The PDK used here is IHP SG13G2 with a modified .lib file: the timing, capacitance and power values were changed, while the .lef, .gds and wire RC files are unchanged. All results below are for the modified .lib, and differ from what the original PDK gives.

[src/rtl/button_hex_counter_pkg.sv]
// Shared constants for the button hex counter.
//   - SEG_0..SEG_F : active-low 7-segment codes, bit order gfedcba (seg[0]=a).
//   - ANODE_DIGIT0 : active-low anode pattern that lights only the rightmost digit.
//   - DEBOUNCE_CYCLES_DEF / CNT_W_DEF : default debounce length and counter width.
package button_hex_counter_pkg;

    localparam int DEBOUNCE_CYCLES_DEF = 65536;
    localparam int CNT_W_DEF           = 17;

    localparam logic [2:0] ANODE_DIGIT0 = 3'b110;

    localparam logic [6:0] SEG_0 = 7'b1000000;
    localparam logic [6:0] SEG_1 = 7'b1111001;
    localparam logic [6:0] SEG_2 = 7'b0100100;
    localparam logic [6:0] SEG_3 = 7'b0110000;
    localparam logic [6:0] SEG_4 = 7'b0011001;
    localparam logic [6:0] SEG_5 = 7'b0010010;
    localparam logic [6:0] SEG_6 = 7'b0000010;
    localparam logic [6:0] SEG_7 = 7'b1111000;
    localparam logic [6:0] SEG_8 = 7'b0000000;
    localparam logic [6:0] SEG_9 = 7'b0010000;
    localparam logic [6:0] SEG_A = 7'b0001000;
    localparam logic [6:0] SEG_B = 7'b0000011;
    localparam logic [6:0] SEG_C = 7'b1000110;
    localparam logic [6:0] SEG_D = 7'b0100001;
    localparam logic [6:0] SEG_E = 7'b0000110;
    localparam logic [6:0] SEG_F = 7'b0001110;

endpackage

[src/rtl/button_hex_counter_debouncer.sv]
// Two-flop synchronizer followed by a stability counter.
//   clk   : system clock
//   rst   : synchronous active-high reset
//   raw   : asynchronous, bouncing button input
//   level : debounced button level (registered)
// The level only follows the synchronized input after it has differed from
// the current level for DEBOUNCE_CYCLES consecutive cycles; any return to
// the current level restarts the count.
import button_hex_counter_pkg::*;

module debouncer #(
    parameter int DEBOUNCE_CYCLES = DEBOUNCE_CYCLES_DEF,
    parameter int CNT_W           = CNT_W_DEF
) (
    input  logic clk,
    input  logic rst,
    input  logic raw,
    output logic level
);

    localparam logic [CNT_W-1:0] CNT_LAST = CNT_W'(DEBOUNCE_CYCLES - 1);

    logic             sync1;
    logic             sync2;
    logic [CNT_W-1:0] cnt;

    always_ff @(posedge clk) begin
        if (rst) begin
            sync1 <= 1'b0;
            sync2 <= 1'b0;
            cnt   <= '0;
            level <= 1'b0;
        end else begin
            sync1 <= raw;
            sync2 <= sync1;
            if (sync2 == level) begin
                cnt <= '0;
            end else if (cnt == CNT_LAST) begin
                // Held the new level for the full window: accept it.
                level <= sync2;
                cnt   <= '0;
            end else begin
                cnt <= cnt + CNT_W'(1);
            end
        end
    end

endmodule

[src/rtl/button_hex_counter.sv]
// Counts debounced presses of btnU and shows the 4-bit count as one hex
// digit on the rightmost 7-segment display.
//   clk  : system clock, rising edge
//   btnC : synchronous active-high reset
//   btnU : raw count button, high = pressed
//   seg  : active-low segments, seg[0]=a .. seg[6]=g
//   led  : led[0] = debounced button level
//   an   : active-low anodes, always 3'b110
import button_hex_counter_pkg::*;

module button_hex_counter #(
    parameter int DEBOUNCE_CYCLES = DEBOUNCE_CYCLES_DEF,
    parameter int CNT_W           = CNT_W_DEF
) (
    input  logic       clk,
    input  logic       btnC,
    input  logic       btnU,
    output logic [6:0] seg,
    output logic [0:0] led,
    output logic [2:0] an
);

    logic       level;
    logic       level_d1;
    logic       press;
    logic [3:0] count;

    debouncer #(
        .DEBOUNCE_CYCLES (DEBOUNCE_CYCLES),
        .CNT_W           (CNT_W)
    ) u_debouncer (
        .clk   (clk),
        .rst   (btnC),
        .raw   (btnU),
        .level (level)
    );

    // Rising edge of the debounced level: one cycle wide, releases ignored.
    assign press = level & ~level_d1;

    always_ff @(posedge clk) begin
        if (btnC) begin
            level_d1 <= 1'b0;
            count    <= 4'h0;
        end else begin
            level_d1 <= level;
            if (press)
                count <= count + 4'h1;   // wraps F -> 0 naturally
        end
    end

    always_comb begin
        seg = SEG_0;
        case (count)
            4'h0: seg = SEG_0;
            4'h1: seg = SEG_1;
            4'h2: seg = SEG_2;
            4'h3: seg = SEG_3;
            4'h4: seg = SEG_4;
            4'h5: seg = SEG_5;
            4'h6: seg = SEG_6;
            4'h7: seg = SEG_7;
            4'h8: seg = SEG_8;
            4'h9: seg = SEG_9;
            4'hA: seg = SEG_A;
            4'hB: seg = SEG_B;
            4'hC: seg = SEG_C;
            4'hD: seg = SEG_D;
            4'hE: seg = SEG_E;
            4'hF: seg = SEG_F;
            default: seg = SEG_0;
        endcase
    end

    assign led[0] = level;
    assign an     = ANODE_DIGIT0;

endmodule

[config.mk]
export PLATFORM = ihp-sg13g2
export DESIGN_NAME = button_hex_counter
export DESIGN_NICKNAME = d
export VERILOG_FILES = /design/src/rtl/button_hex_counter_pkg.sv /design/src/rtl/button_hex_counter_debouncer.sv /design/src/rtl/button_hex_counter.sv
export SDC_FILE = /design/constraint.sdc
export NUM_CORES = 1
export LEC_CHECK = 0
export BUFFER_PORTS_ARGS = -buffer_cell sg13g2_buf_4
export CELL_PAD_IN_SITES_DETAIL_PLACEMENT = 1
export CELL_PAD_IN_SITES_GLOBAL_PLACEMENT = 1
export CORE_MARGIN = 22
export CORE_UTILIZATION = 43
export CTS_CLUSTER_DIAMETER = 30
export DETAILED_ROUTE_END_ITERATION = 10
export LIB_FILES = /design/modified/sg13g2_stdcell_typ_1p20V_25C.lib
export PLACE_DENSITY_LB_ADDON = 0.1
export REMOVE_ABC_BUFFERS = 1
export SETUP_SLACK_MARGIN = 0.2
export SLEW_MARGIN = 0
export SYNTH_ARGS = -nofsm -noshare
export SYNTH_HDL_FRONTEND = slang
export SYNTH_SLANG_ARGS = --single-unit
[constraint.sdc]
create_clock -name clk -period 0.8 [get_ports clk]
set_input_delay 0.08 -clock clk [delete_from_list [all_inputs] [get_ports clk]]
set_output_delay 0.08 -clock clk [all_outputs]
set_load 0.01 [all_outputs]
[ihp-sg13g2_excerpts/config.mk]
# Excerpt of ihp-sg13g2/config.mk
# A value set with ?= is a default, which the design's own settings replace.
export DONT_USE_CELLS += \
sg13g2_lgcp_1 \
sg13g2_sighold \
sg13g2_slgcp_1 \
sg13g2_dfrbp_2
export IO_PLACER_V ?= Metal2
export IO_PLACER_H ?= Metal3
export CORE_MARGIN ?= 17.5
export PLACE_DENSITY ?= 0.65
export MIN_ROUTING_LAYER    ?= Metal2
export MAX_ROUTING_LAYER    ?= Metal5
[ihp-sg13g2_excerpts/tech.lef]
# Excerpt of ihp-sg13g2/lef/sg13g2_tech.lef
LAYER Metal1
  TYPE ROUTING ;
  DIRECTION HORIZONTAL ;
  PITCH 0.42 ;
  WIDTH 0.16 ;
END Metal1
LAYER Metal2
  TYPE ROUTING ;
  DIRECTION VERTICAL ;
  PITCH 0.48 ;
  WIDTH 0.20 ;
END Metal2
LAYER Metal3
  TYPE ROUTING ;
  DIRECTION HORIZONTAL ;
  PITCH 0.42 ;
  WIDTH 0.20 ;
END Metal3
LAYER Metal4
  TYPE ROUTING ;
  DIRECTION VERTICAL ;
  PITCH 0.48 ;
  WIDTH 0.20 ;
END Metal4
LAYER Metal5
  TYPE ROUTING ;
  DIRECTION HORIZONTAL ;
  PITCH 0.42 ;
  WIDTH 0.20 ;
END Metal5
# Excerpt of ihp-sg13g2/lef/sg13g2_stdcell.lef
SITE CoreSite
  CLASS CORE ;
  SIZE 0.48 BY 3.78 ;
END CoreSite
[ihp-sg13g2_excerpts/setRC.tcl]
# Excerpt of ihp-sg13g2/setRC.tcl
# Resistance in kohm and capacitance in pF, per um of wire. Final timing uses extracted values instead.
set_layer_rc -layer Metal2 -resistance 2.53519E-03 -capacitance 1.69121E-04
set_layer_rc -layer Metal3 -resistance 1.54329E-03 -capacitance 1.82832E-04
set_layer_rc -layer Metal4 -resistance 6.31424E-04 -capacitance 1.66454E-04
set_layer_rc -layer Metal5 -resistance 6.84051E-04 -capacitance 8.57431E-05
set_wire_rc -signal -resistance 2.07259E-03 -capacitance 1.73072E-04
set_wire_rc -clock -resistance 2.48603E-03 -capacitance 1.44812E-04
[ihp-sg13g2_excerpts/modified/cells.lib]
/* modified .lib (not the original values) */
/* Excerpt of the modified library that the flow read. Cells: for some kinds of gate, the type with
   the most instances after synthesis (run 1). Some cells of the worst setup path after layout (run
   1) are included. Delay tables are given for some arcs of that path, cut to the rows and columns
   near its slews and loads. Of an arc's conditions, only those that set its delay on the path are
   kept. The other tables are samples, cut to their first index points. Everything else is left out.
   */
/* /design/modified/sg13g2_stdcell_typ_1p20V_25C.lib (modified) */
library (sg13g2_stdcell_typ_1p20V_25C) {
  delay_model : table_lookup;
  capacitive_load_unit (1,pf);
  leakage_power_unit : "1pW";
  time_unit : "1ns";
  voltage_unit : "1V";
  nom_voltage : 1.2;
  power_lut_template (POWER_7x7ds1) {
    variable_1 : input_transition_time;
    variable_2 : total_output_net_capacitance;
  }
  lu_table_template (TIMING_DELAY_7x7ds1) {
    variable_1 : input_net_transition;
    variable_2 : total_output_net_capacitance;
  }
  power_lut_template (passive_POWER_7x1ds1) {
    variable_1 : input_transition_time;
  }
  cell (sg13g2_a21oi_1) {
    area : 9.072;
    cell_leakage_power : 97.3055;
    pin (Y) {
      direction : "output";
      function : "!((A1*A2)+B1)";
      max_capacitance : 0.3;
      timing () {
        related_pin : "A1";
        timing_sense : negative_unate;
        timing_type : combinational;
        cell_rise (TIMING_DELAY_7x7ds1) {
          index_1 ("0.0186, 0.0966, 0.174");
          index_2 ("0.001, 0.0234");
          values ( \
            "0.0300225, 0.11437", \
            "0.0464946, 0.135144", \
            "0.0555114, 0.152609" \
          );
        }
      }
    }
    pin (A1) {
      direction : "input";
      capacitance : 0.00289336;
      rise_capacitance : 0.00286648;
      fall_capacitance : 0.00292024;
    }
    pin (A2) {
      direction : "input";
      capacitance : 0.00292751;
      rise_capacitance : 0.00297199;
      fall_capacitance : 0.00288303;
    }
    pin (B1) {
      direction : "input";
      capacitance : 0.00276316;
      rise_capacitance : 0.00283085;
      fall_capacitance : 0.00269548;
    }
  }
  cell (sg13g2_and3_1) {
    area : 12.7008;
    pin (X) {
      direction : "output";
      function : "(A*B*C)";
      max_capacitance : 0.3;
      timing () {
        related_pin : "B";
        timing_sense : positive_unate;
        timing_type : combinational;
        cell_rise (TIMING_DELAY_7x7ds1) {
          index_1 ("0.0966, 0.174, 0.3294");
          index_2 ("0.0234, 0.039, 0.0648");
          values ( \
            "0.137999, 0.167574, 0.215679", \
            "0.154374, 0.184016, 0.232254", \
            "0.17922, 0.208794, 0.257105" \
          );
        }
      }
    }
    pin (A) {
      direction : "input";
      capacitance : 0.00311894;
      rise_capacitance : 0.00311018;
      fall_capacitance : 0.00312768;
    }
    pin (B) {
      direction : "input";
      capacitance : 0.00309272;
      rise_capacitance : 0.00314453;
      fall_capacitance : 0.00304092;
    }
    pin (C) {
      direction : "input";
      capacitance : 0.00310265;
      rise_capacitance : 0.00316923;
      fall_capacitance : 0.00303607;
    }
  }
  cell (sg13g2_and4_1) {
    area : 14.5152;
    cell_leakage_power : 167.1;
    pin (X) {
      direction : "output";
      function : "(A*B*C*D)";
      max_capacitance : 0.3;
    }
    pin (A) {
      direction : "input";
      capacitance : 0.00291482;
      rise_capacitance : 0.00289837;
      fall_capacitance : 0.00293126;
    }
    pin (B) {
      direction : "input";
      capacitance : 0.00306982;
      rise_capacitance : 0.00311222;
      fall_capacitance : 0.00302741;
    }
    pin (C) {
      direction : "input";
      capacitance : 0.00306416;
      rise_capacitance : 0.00311801;
      fall_capacitance : 0.00301031;
    }
    pin (D) {
      direction : "input";
      capacitance : 0.00307395;
      rise_capacitance : 0.00313942;
      fall_capacitance : 0.00300848;
    }
  }
  cell (sg13g2_buf_1) {
    area : 7.2576;
    cell_leakage_power : 78.3251;
    pin (X) {
      direction : "output";
      function : "A";
      max_capacitance : 0.3;
      timing () {
        related_pin : "A";
        timing_sense : positive_unate;
        timing_type : combinational;
        cell_rise (TIMING_DELAY_7x7ds1) {
          index_1 ("0.0186, 0.0966");
          index_2 ("0.0234, 0.039, 0.0648");
          values ( \
            "0.113009, 0.155713, 0.226203", \
            "0.146243, 0.189017, 0.259396" \
          );
        }
      }
    }
    pin (A) {
      direction : "input";
      capacitance : 0.00271607;
      rise_capacitance : 0.00275128;
      fall_capacitance : 0.00268086;
    }
  }
  cell (sg13g2_dfrbpq_1) {
    area : 48.9888;
    cell_leakage_power : 372.677;
    pin (Q) {
      direction : "output";
      function : "IQ";
      max_capacitance : 0.3;
    }
    pin (CLK) {
      direction : "input";
      capacitance : 0.0025758;
      rise_capacitance : 0.0027615;
      fall_capacitance : 0.00235916;
      internal_power () {
        rise_power (passive_POWER_7x1ds1) {
          index_1 ("0.0186, 0.0966, 0.174");
          values ( \
            "0.0123724, 0.0119398, 0.0119693" \
          );
        }
      }
    }
    pin (D) {
      direction : "input";
      capacitance : 0.00132025;
      rise_capacitance : 0.00131086;
      fall_capacitance : 0.00132964;
    }
    pin (RESET_B) {
      direction : "input";
      capacitance : 0.00473059;
      rise_capacitance : 0.00473983;
      fall_capacitance : 0.00472289;
    }
    ff (IQ,IQN) {
      clear : "RESET_B'";
      clocked_on : "CLK";
      next_state : "D";
    }
  }
  cell (sg13g2_dfrbpq_2) {
    area : 50.8032;
    pin (Q) {
      direction : "output";
      function : "IQ";
      max_capacitance : 0.6;
      timing () {
        related_pin : "CLK";
        timing_sense : non_unate;
        timing_type : rising_edge;
        cell_rise (TIMING_DELAY_7x7ds1) {
          index_1 ("0.0186, 0.0966, 0.174");
          index_2 ("0.001, 0.0468");
          values ( \
            "0.117235, 0.167471", \
            "0.14352, 0.193749", \
            "0.1615, 0.211719" \
          );
        }
      }
    }
    pin (CLK) {
      direction : "input";
      capacitance : 0.00258453;
      rise_capacitance : 0.00277054;
      fall_capacitance : 0.00236751;
    }
    pin (D) {
      direction : "input";
      capacitance : 0.00132365;
      rise_capacitance : 0.0013144;
      fall_capacitance : 0.00133291;
    }
    pin (RESET_B) {
      direction : "input";
      capacitance : 0.00477157;
      rise_capacitance : 0.0047812;
      fall_capacitance : 0.00476354;
    }
    ff (IQ,IQN) {
      clear : "RESET_B'";
      clocked_on : "CLK";
      next_state : "D";
    }
  }
  cell (sg13g2_inv_1) {
    area : 5.4432;
    cell_leakage_power : 77.4939;
    pin (Y) {
      direction : "output";
      function : "!(A)";
      max_capacitance : 0.3;
      timing () {
        related_pin : "A";
        timing_sense : negative_unate;
        timing_type : combinational;
        cell_rise (TIMING_DELAY_7x7ds1) {
          index_1 ("0.0186, 0.0966, 0.174");
          index_2 ("0.001, 0.0234");
          values ( \
            "0.0180969, 0.0747093", \
            "0.0350534, 0.112094", \
            "0.0435242, 0.141706" \
          );
        }
      }
    }
    pin (A) {
      direction : "input";
      capacitance : 0.00344094;
      rise_capacitance : 0.00350304;
      fall_capacitance : 0.00337885;
    }
  }
  cell (sg13g2_mux2_1) {
    area : 18.144;
    cell_leakage_power : 266.046;
    pin (X) {
      direction : "output";
      function : "(!S*A0)+(S*A1)";
      max_capacitance : 0.3;
      timing () {
        related_pin : "A0";
        timing_sense : positive_unate;
        timing_type : combinational;
        cell_rise (TIMING_DELAY_7x7ds1) {
          index_1 ("0.0186, 0.0966, 0.174");
          index_2 ("0.001, 0.0234, 0.039");
          values ( \
            "0.0676534, 0.128128, 0.16614", \
            "0.0980647, 0.158824, 0.196918", \
            "0.118759, 0.180283, 0.2185" \
          );
        }
      }
    }
    pin (A0) {
      direction : "input";
      capacitance : 0.00322544;
      rise_capacitance : 0.00327469;
      fall_capacitance : 0.00317617;
    }
    pin (A1) {
      direction : "input";
      capacitance : 0.00334615;
      rise_capacitance : 0.0033952;
      fall_capacitance : 0.00329709;
    }
    pin (S) {
      direction : "input";
      capacitance : 0.00585836;
      rise_capacitance : 0.00591204;
      fall_capacitance : 0.00580467;
    }
  }
  cell (sg13g2_nand2_1) {
    area : 7.2576;
    cell_leakage_power : 53.6221;
    pin (Y) {
      direction : "output";
      function : "!(A*B)";
      max_capacitance : 0.3;
    }
    pin (A) {
      direction : "input";
      capacitance : 0.00265506;
      rise_capacitance : 0.00269343;
      fall_capacitance : 0.00261668;
    }
    pin (B) {
      direction : "input";
      capacitance : 0.00273987;
      rise_capacitance : 0.00284835;
      fall_capacitance : 0.00263138;
    }
  }
  cell (sg13g2_nand4_1) {
    area : 10.8864;
    pin (Y) {
      direction : "output";
      function : "!(A*B*C*D)";
      max_capacitance : 0.3;
      timing () {
        related_pin : "D";
        timing_sense : negative_unate;
        timing_type : combinational;
        cell_fall (TIMING_DELAY_7x7ds1) {
          index_1 ("0.0186, 0.0966");
          index_2 ("0.001, 0.0234, 0.039");
          values ( \
            "0.0605581, 0.19045, 0.27991", \
            "0.0794196, 0.211689, 0.301413" \
          );
        }
      }
    }
    pin (A) {
      direction : "input";
      capacitance : 0.00264135;
      rise_capacitance : 0.00267027;
      fall_capacitance : 0.00261241;
    }
    pin (B) {
      direction : "input";
      capacitance : 0.00276951;
      rise_capacitance : 0.00285842;
      fall_capacitance : 0.00268059;
    }
    pin (C) {
      direction : "input";
      capacitance : 0.00278674;
      rise_capacitance : 0.00288735;
      fall_capacitance : 0.00268614;
    }
    pin (D) {
      direction : "input";
      capacitance : 0.00275939;
      rise_capacitance : 0.00287157;
      fall_capacitance : 0.00264723;
    }
  }
  cell (sg13g2_nor2_1) {
    area : 7.2576;
    cell_leakage_power : 63.8511;
    pin (Y) {
      direction : "output";
      function : "!(A+B)";
      max_capacitance : 0.3;
    }
    pin (A) {
      direction : "input";
      capacitance : 0.00310149;
      rise_capacitance : 0.00307242;
      fall_capacitance : 0.00313056;
    }
    pin (B) {
      direction : "input";
      capacitance : 0.00297744;
      rise_capacitance : 0.00305263;
      fall_capacitance : 0.00290225;
    }
  }
  cell (sg13g2_nor2_2) {
    area : 10.8864;
    pin (Y) {
      direction : "output";
      function : "!(A+B)";
      max_capacitance : 0.3;
      timing () {
        related_pin : "A";
        timing_sense : negative_unate;
        timing_type : combinational;
        cell_rise (TIMING_DELAY_7x7ds1) {
          index_1 ("0.0186, 0.0966");
          index_2 ("0.001, 0.0234");
          values ( \
            "0.0275762, 0.0743421", \
            "0.0439097, 0.0958286" \
          );
        }
      }
    }
    pin (A) {
      direction : "input";
      capacitance : 0.00591939;
      rise_capacitance : 0.00587275;
      fall_capacitance : 0.00596602;
    }
    pin (B) {
      direction : "input";
      capacitance : 0.00571641;
      rise_capacitance : 0.00586614;
      fall_capacitance : 0.00556666;
    }
  }
  cell (sg13g2_o21ai_1) {
    area : 9.072;
    cell_leakage_power : 149.435;
    pin (Y) {
      direction : "output";
      function : "!((A1+A2)*B1)";
      max_capacitance : 0.3;
      timing () {
        related_pin : "A1";
        timing_sense : negative_unate;
        timing_type : combinational;
        cell_rise (TIMING_DELAY_7x7ds1) {
          index_1 ("0.0186, 0.0966, 0.174");
          index_2 ("0.001, 0.0234, 0.039");
          values ( \
            "0.0621626, 0.207973, 0.307815", \
            "0.0886739, 0.23811, 0.338215", \
            "0.105912, 0.263901, 0.364373" \
          );
        }
      }
      internal_power () {
        related_pin : "B1";
        rise_power (POWER_7x7ds1) {
          index_1 ("0.0186, 0.0966, 0.174");
          index_2 ("0.001, 0.0234, 0.039");
          values ( \
            "0.00138091, 0.00179967, 0.00179346", \
            "0.00125586, 0.00160722, 0.00163899", \
            "0.00137676, 0.00148926, 0.00160045" \
          );
        }
      }
    }
    pin (A1) {
      direction : "input";
      capacitance : 0.00306811;
      rise_capacitance : 0.0031524;
      fall_capacitance : 0.00298382;
    }
    pin (A2) {
      direction : "input";
      capacitance : 0.00303995;
      rise_capacitance : 0.00321006;
      fall_capacitance : 0.00286983;
    }
    pin (B1) {
      direction : "input";
      capacitance : 0.00292076;
      rise_capacitance : 0.00300265;
      fall_capacitance : 0.00283887;
    }
  }
  cell (sg13g2_or3_1) {
    area : 12.7008;
    cell_leakage_power : 113.388;
    pin (X) {
      direction : "output";
      function : "(A+B+C)";
      max_capacitance : 0.3;
      timing () {
        related_pin : "A";
        timing_sense : positive_unate;
        timing_type : combinational;
        cell_rise (TIMING_DELAY_7x7ds1) {
          index_1 ("0.0186, 0.0966, 0.174");
          index_2 ("0.001, 0.0234, 0.039");
          values ( \
            "0.0406705, 0.0832841, 0.110821", \
            "0.0664285, 0.109291, 0.136803", \
            "0.0839406, 0.127491, 0.154979" \
          );
        }
      }
    }
    pin (A) {
      direction : "input";
      capacitance : 0.00300931;
      rise_capacitance : 0.00302158;
      fall_capacitance : 0.00299705;
    }
    pin (B) {
      direction : "input";
      capacitance : 0.00293205;
      rise_capacitance : 0.00297468;
      fall_capacitance : 0.00288942;
    }
    pin (C) {
      direction : "input";
      capacitance : 0.00278757;
      rise_capacitance : 0.00289929;
      fall_capacitance : 0.00267586;
    }
  }
  cell (sg13g2_tiehi) {
    area : 7.2576;
    cell_leakage_power : 61.5501;
    pin (L_HI) {
      direction : "output";
      function : "1";
    }
  }
  cell (sg13g2_xnor2_1) {
    area : 14.5152;
    cell_leakage_power : 181.133;
    pin (Y) {
      direction : "output";
      function : "!(A^B)";
      max_capacitance : 0.3;
      internal_power () {
        related_pin : "B";
        rise_power (POWER_7x7ds1) {
          index_1 ("0.0186, 0.0966, 0.174");
          index_2 ("0.001, 0.0234, 0.039");
          values ( \
            "0.00684101, 0.00681258, 0.00665737", \
            "0.00655102, 0.0066866, 0.00665366", \
            "0.00655582, 0.00669859, 0.0066513" \
          );
        }
      }
    }
    pin (A) {
      direction : "input";
      capacitance : 0.00668993;
      rise_capacitance : 0.00672943;
      fall_capacitance : 0.00665043;
    }
    pin (B) {
      direction : "input";
      capacitance : 0.00605509;
      rise_capacitance : 0.00608044;
      fall_capacitance : 0.00602974;
    }
  }
  cell (sg13g2_xor2_1) {
    area : 14.5152;
    pin (X) {
      direction : "output";
      function : "(A^B)";
      max_capacitance : 0.3;
      timing () {
        related_pin : "B";
        timing_sense : positive_unate;
        timing_type : combinational;
        when : "!A";
        cell_fall (TIMING_DELAY_7x7ds1) {
          index_1 ("0.0966, 0.174");
          index_2 ("0.001, 0.0234, 0.039");
          values ( \
            "0.103204, 0.160571, 0.193224", \
            "0.122758, 0.181569, 0.214613" \
          );
        }
      }
    }
    pin (A) {
      direction : "input";
      capacitance : 0.00683687;
      rise_capacitance : 0.00691824;
      fall_capacitance : 0.00675549;
    }
    pin (B) {
      direction : "input";
      capacitance : 0.00611138;
      rise_capacitance : 0.00620796;
      fall_capacitance : 0.0060148;
    }
  }
}
(results with the modified .lib)
# Yosys cells after proc, flatten, opt, wreduce, memory -nomap -nowiden
# Memory sizes are Yosys's and may differ from the RTL's. A register that Yosys moved wholly into a read port is not among the register bits.
# Cells that the tools add are included.
totals:
  mem_count: 1
  ff_bits: 25
  output_inout_bits: 11
  mem_bits_ro: 112
  wordCells: 18
op_classes:
  reduce_logical: 2
  muxes: 2
  bitwise_logic: 3
  n_eq_ne: 2
  add_sub_neg: 2
memory_table:
  columns: ["name", "words", "width", "rd", "rd_clocked_by_memory_dff", "wr", "line_no", "rtl"]
  rows:
  - ["(name not given)", 16, 7, 1, 1, 0, "button_hex_counter.sv:54", "case (count)"]
op_table:
  columns: ["operator", "n"]
  rows:
  - ["adder 17 x 1 -> 17 bit, second input constant", 1]
  - ["equality test 17 x 16 -> 1 bit, second input constant", 1]
  - ["two-way mux 4 bit", 2]
  - ["adder 4 x 1 -> 4 bit, second input constant", 1]
  - ["OR reduction 3 bit", 1]
  - ["inverter 1 bit", 2]
  - ["AND reduction 2 bit", 1]
  - ["AND 1 bit", 1]
  - ["equality test 1 bit", 1]

# Depth between registers and ports, before layout
# Gate-level depths: netlist (run 1).
depth:
  ltp_word: 4
  ltp_mapped: 6

# Modules after synthesis
# From an unflattened synthesis (run 1), not the netlist that was laid out.
unflattened:
  cells_unflattened: 186
  hier_area_um2: 3035.4
modules_own_cells:
  columns: ["mod", "cells_each", "instances", "area_each_um2"]
  rows:
  - ["debouncer", 97, 1, 1734.6]
  - ["button_hex_counter", 89, 1, 1300.8]

# Worst setup path before layout (run 1)
# Ideal clock, no wire load.
synth_path:
  path_type: "register to register"
  start: "reg u_debouncer.cnt[0]"
  end: "reg u_debouncer.cnt[10]"
  n_path_buf: 1
  t_required_ns: 0.718
  stages_incl_launch_ff: 6
  slack_ns: 0.084
  arrival_time_ns: 0.634
  period_less_slack_ns: 0.716
  path_cell_list: "dfrbpq_1 > and4_1 > nand3_1 > o21ai_1 > buf_4 > nor2_2"
synth_via:
  elab_chain_len: 2
synth_lines:
  columns: ["element", "line_no", "rtl"]
  rows:
  - ["from (decl)", "button_hex_counter_debouncer.sv:25", "logic [CNT_W-1:0] cnt;"]
  - ["from (signal assigned)", "button_hex_counter_debouncer.sv:43", "cnt <= cnt + CNT_W'(1);"]
  - ["parallel branches: the longest is 2 deep, another holds adder 17 x 1 -> 17 bit", null, null]
# Several ways; the timed one is not identified.
# A chain may end at the register's enable or synchronous reset.

# Worst setup path after layout (run 1)
layout_path:
  start: "reg u_debouncer.cnt[0]"
  end: "reg u_debouncer.cnt[6]"
# Same word-level chain as after synthesis.

# Cells and area after synthesis (run 1), for the excerpt's cell types
synth_cell_usage:
  columns: ["lib_cell", "n", "area_um2"]
  rows:
  - ["dfrbpq_1", 32, 1567.6]
  - ["o21ai_1", 16, 145.2]
  - ["nor2_1", 15, 108.9]
  - ["a21oi_1", 11, 99.8]
  - ["nand2_1", 11, 79.8]
  - ["nor2_2", 10, 108.9]
  - ["xnor2_1", 9, 130.6]
  - ["xor2_1", 8, 116.1]
  - ["nand4_1", 6, 65.3]
  - ["buf_1", 6, 43.5]
  - ["inv_1", 6, 32.7]
  - ["or3_1", 5, 63.5]
  - ["mux2_1", 4, 72.6]
  - ["and4_1", 4, 58.1]
  - ["and3_1", 3, 38.1]
  - ["tiehi", 1, 7.3]
  - ["other types (13)", 49, 504.4]
  - ["all cells", 196, 3242.3]

# Worst setup path after layout (run 1), arc by arc
# Extracted parasitics: loads include the wires, and delays are computed at the effective capacitance, not at the whole load.
layout_path_start:
  path_type: "register to register"
  launch_clock_arrival_ns: 0.2254
layout_path_arcs:
  columns: ["lib_cell", "arc", "edges", "input_wire_delay_ns", "in_slew_ns", "output_load_pF", "arc_delay_ns", "out_arrival_ns"]
  rows:
  - ["dfrbpq_2", "CLK to Q", "rise to rise", 0.0000, 0.0386, 0.0113, 0.1353, 0.3607]
  - ["buf_1", "A to X", "rise to rise", 0.0001, 0.0259, 0.0243, 0.1184, 0.4791]
  - ["and3_1", "B to X", "rise to rise", 0.0002, 0.1030, 0.0242, 0.1407, 0.6200]
  - ["nand4_1", "D to Y", "rise to fall", 0.0002, 0.0736, 0.0085, 0.1178, 0.7380]
  - ["xor2_1", "B to X", "fall to fall", 0.0001, 0.0967, 0.0068, 0.1180, 0.8561]
  - ["nor2_2", "A to Y", "fall to rise", 0.0000, 0.0637, 0.0017, 0.0386, 0.8947]
layout_capture:
  arrival_time_ns: 0.8948
  t_required_ns: 0.9428
  slack_ns: 0.0480

(results with the modified .lib)
==> flow_summary.ini, run 1 <==
[floorplanning]
core-area_um2 = 7190
die_h_um = 131
fp-row-count = 22
start_util_pct = 45.1
io_pins = 14
die_w_um = 131
tapCellCount = 0
die-area_um2 = 17100

[routing]
metal3_length_um = 2500
firstDrtPassIters = 4
routed_via_density = 5.38
wl_um = 6200
drt-wirelength-per-cell_um = 21.2
via_count = 1577
wl_metal2_um = 3640
drc = 0
metal4_length_um = 65
initialDrtViolationCount = 90
ant_nets = 0

[timing]
skew_ns = 0.00898
hold_viol_final = 0
drv_fanout = 0
fin_setup_tns_ns = 0
min_period_ns = 0.752
setup_viol = 0
slew_violations = 0
max_slew_margin_pct = 92.7
rsz0062_at_grt = yes
tightestPinTransition_ns = 0.182
period_share_pct = 94.0
max_freq_ghz = 1.33

[layout]
fin_nets = 298
drive_above_1_share_pct = 23.2
syn_to_final_growth_pct = 31.9
diodes = 0
design_area_um2 = 4280
nFillCells = 497

[critical_path]
start_kind = flip-flop
worst_ep_arrival_time_ns = 0.89
reg2reg_depth = 5
r2r-start = u_debouncer.cnt[0]
crit_path_top_delay_cell = dfrbpq_2
regToRegSetupSlack_ns = 0.05
crit_fanout = 5
crit_chain = buf_1 -> and3_1 -> nand4_1 -> xor2_1 -> nor2_2
r2r-end = u_debouncer.cnt[6]
criticalPathCategory = reg2reg
critical_path_buf_inv_count = 1
crit_family = simple AND/OR/NAND/NOR gates
critPathRequiredTime_ns = 0.94
crit_path_end_kind = flip-flop
slowest_delay_ns = 0.14

[power_and_ir_drop]
switching_power_uw = 411
p_comb_share_pct = 2.0
p_sw_share_pct = 12.8
p_leak_nw = 167
peakVddDrop_mv = 5.89
sequentialPowerShare_pct = 75.6
powerDensity_nw_per_um2 = 750
fin_total_pwr_mw = 3.21
power.internal_mw = 2.80
clockPowerShare_pct = 22.3

[cts]
cts_root_buf = buf_4
clkSlewWorstSetupHoldPaths_ns = 0.04
cts_sinks = 32
cts_buffer_depth = 2
clkLatencyLatePin_ns = 0.23
cts_buffers = 9
htree_levels = 3
cts_tree = done

[min_path]
min_path_type = in2reg
hold_depth = 3
min_to = seg[0]
hp-start = btnC

[synthesis]
synth_seq_area_share_pct = 48.3
postSynthCellCount = 196
avgSynthCellArea_um2 = 16.5
yosysWarnings = 1
yosysUniqueCellTypes = 29
ys_ff_latch = 32
synthTopCellsByArea = dfrbpq_1 48%, o21ai_1 4.5%, xnor2_1 4.0%, xor2_1 3.6%, nor2_1 3.4%
syn-cell-area_um2 = 3240
yosysTopAreaCellShare_pct = 48.3
yosys.area.top_type = dfrbpq_1

[global_route]
grt_overflow = 0
groute.usage.overall_pct = 5.28
grt_pass1_wl_um = 10300
antenna_found_initial = 0
grt_pass1_vias = 1716
grt_max_degree = 9

[placement]
place_hpwl_um = 4450
portBuffers = 10
place_area_um2 = 3790
place_congestion = 0.495

[job]
drv_cap = 0

[run_status]
status = finished clean
==> metal layers <==
metal	vias to the layer above	track usage, %	share of wire [%]
Metal3	18	7.82	40
Metal4	0	0	1.0
Metal1	859	-	-
Metal5	-	0	0
Metal2	700	14.1	59
==> worst min-delay path, cell delays in order <==
cell     delay (ns)
buf_4          0.09
or2_1          0.05
o21ai_1        0.05
==> placed cells by master, fill, tap and decap left out, types with 2 or more instances in the layout <==
cell	count
buf_8	5
xnor2_1	9
xor2_1	8
nand4_1	6
buf_2	9
o21ai_1	16
nor2_2	13
and4_1	4
or3_1	5
buf_1	40
mux2_1	4
buf_4	19
dlygate4sd3_1	3
nor2b_2	2
dfrbpq_1	20
and2_1	3
nor4_2	3
nand3_1	5
or2_1	2
inv_1	5
nand2_1	10
and3_1	3
a221oi_1	5
nor3_2	2
a21oi_1	10
dfrbpq_2	12
a21o_1	2
nand2b_1	5
nor2b_1	8
nor3_1	4
nor2_1	12
tiehi	34
==> power by group through the flow <==
stage                     Sequential [mW]  Clock, mW  Combinational (mW)
after floorplan                      2.45          0              0.0311
after global placement               2.45          0              0.0514
after detailed placement             2.45          0              0.0524
after CTS                            2.42      0.735              0.0586
after global routing                 2.42      0.801              0.0748
final                                2.43      0.717              0.0649
==> cell usage after synthesis (all sizes together) <==
cell type / instances
nand2b: 5
a221oi: 5
buf: 12
nor2: 25
nand4: 6
or3: 5
xnor2: 9
and4: 4
tielo: 1
or2: 2
nand2: 11
nor2b: 10
inv: 6
and3: 3
mux2: 4
a21o: 2
o21ai: 16
a21oi: 11
nor4: 4
xor2: 8
nor3: 6
tiehi: 1
dfrbpq: 32
and2: 3
nand3: 5
==> final cells by class <==
cell class | instances | area, um^2 | area share, %
clock buffers | 9 | 131 | 3.05
tie cells | 35 | 254 | 5.94
multi-input cells | 144 | 1580 | 37.0
repair buffers | 67 | 684 | 16.0
flip-flops and latches | 32 | 1590 | 37.2
inverters | 6 | 34.5 | 0.806
==> through the flow <==
step	hold WS [ns]	util, %	setup WS [ns]	std cells
2_1_floorplan	0.115	-	-0.351	217
3_3_place_gp	0.175	52.8	0.00593	261
3_5_place_dp	0.175	52.8	-0.00579	261
4_1_cts	0.000790	58.0	0.0486	286
5_1_grt	0.0813	59.5	-0.0170	293
6_report	0.0748	59.5	0.0480	293
==> registers in the layout, summed over array words and instances, names as in the netlist <==
register and flops:
level_d1 1, u_debouncer.sync2 1, seg 7, u_debouncer.level 1
count 4, u_debouncer.sync1 1, u_debouncer.cnt 17
==> logic make-up after synthesis <==
family | share of synthesized area [%]
buffers and inverters | 4.53
muxes | 2.24
DFF | 48.3
and+or+nand+nor | 26.2
other | 0.448
xor gates and xnor gates | 7.61
AOI/OAI and AO/OA | 10.6
==> what timing repair did <==
action	in CTS	in global routing
gates resized for setup	28	10
setup buffers	14	6
endpoints found under the hold margin	1	1
hold buffers	2	1
setup endpoints to repair	30	30
pin swaps	25	19
==> how the worst max path moves through the flow <==
| stage | from | end | slack [ns] | cells past startpoint |
|---|---|---|---|---|
| floorplan | u_debouncer.cnt[0] | u_debouncer.cnt[10] | -0.35 | 4 |
| global placement | u_debouncer.level | seg[1] | 0.006 | 4 |
| detailed placement | u_debouncer.level | seg[1] | -0.006 | 4 |
| CTS | u_debouncer.cnt[3] | u_debouncer.cnt[7] | 0.05 | 5 |
| global route | u_debouncer.cnt[6] | u_debouncer.cnt[1] | -0.02 | 5 |
| finish | u_debouncer.cnt[0] | u_debouncer.cnt[6] | 0.05 | 5 |
Power figures use the tool's default switching activity.
==> run 2, diff against run 1 <==
--- a/config.mk
+++ b/config.mk
@@ -5,13 +5,14 @@
 export SDC_FILE = /design/constraint.sdc
 export NUM_CORES = 1
 export LEC_CHECK = 0
-export BUFFER_PORTS_ARGS = -buffer_cell sg13g2_buf_4
+export CAP_MARGIN = 10
 export CELL_PAD_IN_SITES_DETAIL_PLACEMENT = 1
 export CELL_PAD_IN_SITES_GLOBAL_PLACEMENT = 1
 export CORE_MARGIN = 22
-export CORE_UTILIZATION = 43
+export CORE_UTILIZATION = 25
 export CTS_CLUSTER_DIAMETER = 30
 export DETAILED_ROUTE_END_ITERATION = 10
+export DONT_BUFFER_PORTS = 1
 export LIB_FILES = /design/modified/sg13g2_stdcell_typ_1p20V_25C.lib
 export PLACE_DENSITY_LB_ADDON = 0.1
 export REMOVE_ABC_BUFFERS = 1
(results with the modified .lib)
==> run 2 against run 1 <==
  * Sequential share of layout area increased by 0.85 points
  * Hold slack got worse by 0.057 ns
  * Combinational power decreased by 13%
  * Largest cell class unchanged
  * Highest routed layer unchanged
  * Register-to-register slack got worse by 0.02 ns
  * Sequential power about the same
  * Global-route usage decreased by 1.6 points
  * Largest power group unchanged
  * Non-clock buffer count decreased by 12
  * Cell count decreased by 4.1%
  * Die area increased by 46%
  * Via count decreased by 3.9%
  * Clock skew decreased by 0.0035 ns
==> flow_summary.ini, run 2 (synthesis results as in run 1) <==
[global_route]
grt_overflow = 0
grt_max_degree = 18
grt_pass1_vias = 1679
antenna_found_initial = 0
groute.usage.overall_pct = 3.70
grt_pass1_wl_um = 10200

[critical_path]
worst_ep_arrival_time_ns = 0.91
start_kind = flip-flop
crit_path_end_kind = flip-flop
criticalPathCategory = reg2reg
critPathRequiredTime_ns = 0.94
reg2reg_depth = 6
crit_fanout = 8

[floorplanning]
die_h_um = 158
start_util_pct = 26.0
tapCellCount = 0
die_w_um = 158
core-area_um2 = 12500
io_pins = 14
fp-row-count = 29
die-area_um2 = 24900

[timing]
drv_fanout = 0
setup_viol = 0
slew_violations = 0
rsz0062_at_grt = yes
skew_ns = 0.00547
max_slew_margin_pct = 92.6
fin_setup_tns_ns = 0
max_freq_ghz = 1.30
tightestPinTransition_ns = 0.186
hold_viol_final = 0
min_period_ns = 0.768
period_share_pct = 96.0

[cts]
clkLatencyLatePin_ns = 0.22
cts_root_buf = buf_4
cts_tree = done
htree_levels = 3
cts_sinks = 32
cts_buffers = 9
clkSlewWorstSetupHoldPaths_ns = 0.04
cts_buffer_depth = 2

[layout]
diodes = 0
layout_commonest_cell = tiehi
layout_common_cells = 34 x tiehi, 31 x buf_1, 20 x dfrbpq_1, 16 x o21ai_1, 14 x nor2_2
syn_to_final_growth_pct = 28.9
fin_nets = 286
drive_above_1_share_pct = 24.2
design_area_um2 = 4180
largest_reg_flops = 17
regMostFlops = u_debouncer.cnt

[routing]
drt-wirelength-per-cell_um = 22.4
via_count = 1516
drc = 0
initialDrtViolationCount = 76
routed_via_density = 5.40
wl_um = 6290
firstDrtPassIters = 4
ant_nets = 0

[min_path]
min_path_type = in2reg
hold_depth = 2

[placement]
place_congestion = 0.459
place_hpwl_um = 4250
place_area_um2 = 3630
portBuffers = 0

[power_and_ir_drop]
p_leak_nw = 528
powerDensity_nw_per_um2 = 770
peakVddDrop_mv = 10.0

[run_status]
status = finished clean

[job]
drv_cap = 0
run 2: repair_timing:
| item | CTS | global route |
|---|---|---|
| cloned | 0 | 0 |
| hold buffers | 2 | 0 |
| pin swaps | 23 | 13 |
| setup buffers | 8 | 12 |
| endpoints found under the setup margin | 30 | 32 |
| hold endpoints to repair | 15 | 0 |
| gates resized for setup | 24 | 24 |
run 2: worst paths after layout:
kind                                         start             endpoint  slack (ns)
worst max-delay path            u_debouncer.cnt[7]  u_debouncer.cnt[12]        0.03
worst min-delay path                          btnC  u_debouncer.cnt[11]        0.02
worst max register to register  u_debouncer.cnt[7]  u_debouncer.cnt[12]        0.03
worst min register to register   u_debouncer.sync1    u_debouncer.sync2        0.18
run 2: stage by stage:
stage,hold WS [ns],total power [mW],setup slack (ns),instances,utilization [%]
floorplan,0.115,2.48,-0.351,217,-
global placement,0.127,2.49,-0.000000833,248,29.1
detailed placement,0.126,2.49,0.00474,248,29.1
CTS,0.0167,3.27,0.0177,267,31.9
global route,0.0125,3.35,-0.0322,281,33.5
finish,0.0174,3.22,0.0323,281,33.5
run 2: cell type report:
type / instances / area (um^2)
multi-input combinational: 144 / 1590
fill: 909 / 8290
timing repair buffer: 55 / 584
sequential: 32 / 1590
tie: 35 / 254
clock buffer: 9 / 131
inverter: 6 / 36.3
run 2: power breakdown:
part | total [mW] | switching (mW) | internal, mW
registers | 2.42 | 0.00180 | 2.42
logic | 0.0563 | 0.0384 | 0.0178
clock network | 0.739 | 0.389 | 0.349
total | 3.22 | 0.429 | 2.79
run 2: per-layer routing:
layer | up-vias | routed length, um | global-route usage, %
Metal1 | 839 | - | -
Metal3 | 6 | 2950 | 6.34
Metal4 | 0 | 7 | 0
Metal2 | 671 | 3330 | 8.73
Metal5 | - | 0 | 0
run 2: worst max-delay path, stage by stage, from the launching register on:
cell	delay, ns
dfrbpq_1	0.13
and4_1	0.12
nand3_1	0.08
buf_4	0.12
buf_1	0.10
or3_1	0.09
a21oi_1	0.04
==> run 3, diff against run 2 <==
--- a/config.mk
+++ b/config.mk
@@ -5,6 +5,7 @@
 export SDC_FILE = /design/constraint.sdc
 export NUM_CORES = 1
 export LEC_CHECK = 0
+export ABC_AREA = 1
 export CAP_MARGIN = 10
 export CELL_PAD_IN_SITES_DETAIL_PLACEMENT = 1
 export CELL_PAD_IN_SITES_GLOBAL_PLACEMENT = 1
==> constraint.sdc (replaced) <==
create_clock -name clk -period 0.98 [get_ports clk]
set_input_delay 0.098 -clock clk [delete_from_list [all_inputs] [get_ports clk]]
set_output_delay 0.098 -clock clk [all_outputs]
set_load 0.01 [all_outputs]
(results with the modified .lib)
==> run 3 against run 2 <==
  * The flow now finishes with violations (setup timing)
  * Worst setup slack got worse by 0.068 ns
  * Hold slack improved by 0.048 ns
  * Synthesized area fell by 19%
  * Register-to-register slack got worse by 0.07 ns
  * Critical path depth rose by 7
  * Clock skew barely moved
  * Die area fell by 14%
  * Critical path type unchanged
==> flow_summary.ini, run 3 <==
[cts]
cts_buffer_depth = 2
cts_buffers = 9
cts_tree = done
cts_root_buf = buf_4
cts_sinks = 32
htree_levels = 3
clkLatencyLatePin_ns = 0.23
clkSlewWorstSetupHoldPaths_ns = 0.04

[layout]
layout_commonest_cell = tiehi
layout_common_cells = 34 x tiehi, 32 x buf_1, 31 x dfrbpq_1, 22 x inv_1, 17 x nor2_1
fin_nets = 249
drive_above_1_share_pct = 21.7
diodes = 0
syn_to_final_growth_pct = 32.4
post-route-util_pct = 33.5
largest_reg_flops = 17
regMostFlops = u_debouncer.cnt

[critical_path]
crit_path_top_delay_cell = dfrbpq_1
crit_chain = nand3_1 -> buf_1 -> buf_1 -> buf_1 -> buf_1 -> buf_1 -> buf_1 -> buf_1 -> buf_1 -> buf_2 -> nor2_2 -> nor2_2 -> nor3_2
regToRegSetupSlack_ns = -0.04
criticalPathCategory = reg2reg
r2r-end = u_debouncer.cnt[4]
worst_ep_arrival_time_ns = 1.16
worst_path_most_repeated_cell = buf_1
crit_fanout = 2
crit_path_end_kind = flip-flop
reg2reg_depth = 13
critPathRequiredTime_ns = 1.12
crit_family = buffers and inverters
start_kind = flip-flop
r2r-start = u_debouncer.cnt[2]
critical_path_buf_inv_count = 9
slowest_delay_ns = 0.13

[min_path]
min_path_type = in2reg
min_to = u_debouncer.cnt[6]
hp-start = btnC
hold_depth = 5

[placement]
place_congestion = 0.471
portBuffers = 0
post-place-ws_ns = -0.118
place_hpwl_um = 3180

[synthesis]
syn-cell-area_um2 = 2640
synthFlopType = dfrbpq_1
synthTopCellsByCount = 32 x dfrbpq_1, 30 x nor2_1, 28 x inv_1
postSynthCellCount = 163
avgSynthCellArea_um2 = 16.2
yosysMostFrequentCell = dfrbpq_1
synthTopCellsByArea = dfrbpq_1 59%, nor2_1 8.2%, inv_1 5.8%, nand2_1 3.8%, nor3_1 3.8%
yosys.area.top_type = dfrbpq_1
synth_seq_area_share_pct = 59.4
yosysUniqueCellTypes = 22
yosysTopAreaCellShare_pct = 59.4
yosysWarnings = 1
ys_ff_latch = 32

[power_and_ir_drop]
clockPowerShare_pct = 22.7
peakVddDrop_mv = 5.70
power.internal_mw = 2.27
p_leak_nw = 433
p_sw_share_pct = 12.8
powerDensity_nw_per_um2 = 746
p_comb_share_pct = 1.6
switching_power_uw = 335
sequentialPowerShare_pct = 75.7

[timing]
hold_viol_final = 0
tightestPinTransition_ns = 0.170
min_period_ns = 1.02
max_freq_ghz = 0.984
period_share_pct = 104
skew_ns = 0.00535
max_slew_margin_pct = 93.2
setup_viol = 6
worst_slack_ns = -0.0358
timing.hold.ws_ns = 0.0650
drv_fanout = 0
rsz0062_at_grt = yes
slew_violations = 0

[global_route]
antenna_found_initial = 0
grt_max_degree = 9
grt_pass1_vias = 1257
grt_pass1_wl_um = 7700
grt_overflow = 0
groute.usage.overall_pct = 3.35

[routing]
routed_via_density = 4.64
via_count = 1131
drc = 0
metal4_length_um = 39
highest_layer = Metal4
firstDrtPassIters = 4
ant_nets = 0
wl_metal2_um = 2990
initialDrtViolationCount = 28
metal3_length_um = 1650
wl_um = 4680
drt-wirelength-per-cell_um = 19.2

[floorplanning]
core-area_um2 = 10400
start_util_pct = 25.3
tapCellCount = 0
die_w_um = 147
die_h_um = 147
fp-row-count = 27
die-area_um2 = 21500
io_pins = 14

[run_status]
violations = setup timing
status = finished, violations left

[job]
drv_cap = 0
==> run 3: cell count changes after synthesis, sizes merged, moves of 5 or more <==
cell / before / now
inv: 6 / 28
o21ai: 16 / 6
nor3: 6 / 14
buf: 12 / 5
nor2b: 10 / 3
xnor2: 9 / 2
xor2: 8 / 2
a221oi: 5 / 0
nor2: 25 / 30
or3: 5 / 0
==> run 3: repair_timing <==
action | 4_1_cts | 5_1_grt
pin swaps | 6 | 9
hold endpoints to repair | 7 | 4
endpoints found under the setup margin | 27 | 28
gates resized for setup | 27 | 12
setup buffers | 13 | 3
hold buffers | 4 | 1
gates cloned | 0 | 0
==> run 3: layout make-up <==
class	count	area (um^2)
clock buffer	9	131
fill	792	6940
inverter	28	167
multi-input combinational	96	976
sequential	32	1570
tie	35	254
timing repair buffer	44	399
==> run 3: worst min-delay path: cells and delay by family <==
kind | cells | cell delay [ns]
AOI/OAI and AO/OA | 2 | 0.08
and+or+nand+nor | 2 | 0.06
buffers and inverters | 1 | 0.03
==> run 3: worst max path at each step <==
stage | start | endpoint | cells after the start
4_1_cts | u_debouncer.cnt[1] | u_debouncer.level | 10
2_1_floorplan | u_debouncer.cnt[0] | u_debouncer.cnt[9] | 9
6_report | u_debouncer.cnt[2] | u_debouncer.cnt[4] | 13
5_1_grt | u_debouncer.cnt[2] | u_debouncer.level | 10
3_3_place_gp | u_debouncer.level | seg[6] | 13
3_5_place_dp | u_debouncer.level | seg[6] | 13
==> run 3: power by group through the flow <==
stage                     Combinational [mW]  Sequential [mW]  Clock (mW)
after floorplan                       0.0211             2.00           0
after global placement                0.0280             2.00           0
after CTS                             0.0358             1.98       0.623
after detailed placement              0.0285             2.00           0
final                                 0.0420             1.98       0.591
after global routing                  0.0484             1.97       0.690
==> run 3: cell families after synthesis <==
logic type,synth area share (%)
flops,59.4
compound gates,5.63
buf+inv,7.77
xor+xnor,2.20
simple gates,24.5
other cells,0.550
==> run 3: per-layer routing <==
metal / up-vias / GRT usage (%)
Metal3: 6 / 4.68
Metal2: 460 / 9.30
Metal5: - / 0
Metal1: 665 / -
Metal4: 0 / 0
==> run 3: stage by stage <==
step | power [mW] | setup TNS [ns] | instances | instance area (um^2)
global placement | 2.03 | -0.239 | 215 | 3030
CTS | 2.63 | -0.287 | 241 | 3440
floorplan | 2.02 | -1.30 | 191 | 2830
global route | 2.71 | -2.04 | 244 | 3500
detailed placement | 2.03 | -0.650 | 215 | 3030
finish | 2.61 | -0.0902 | 244 | 3500
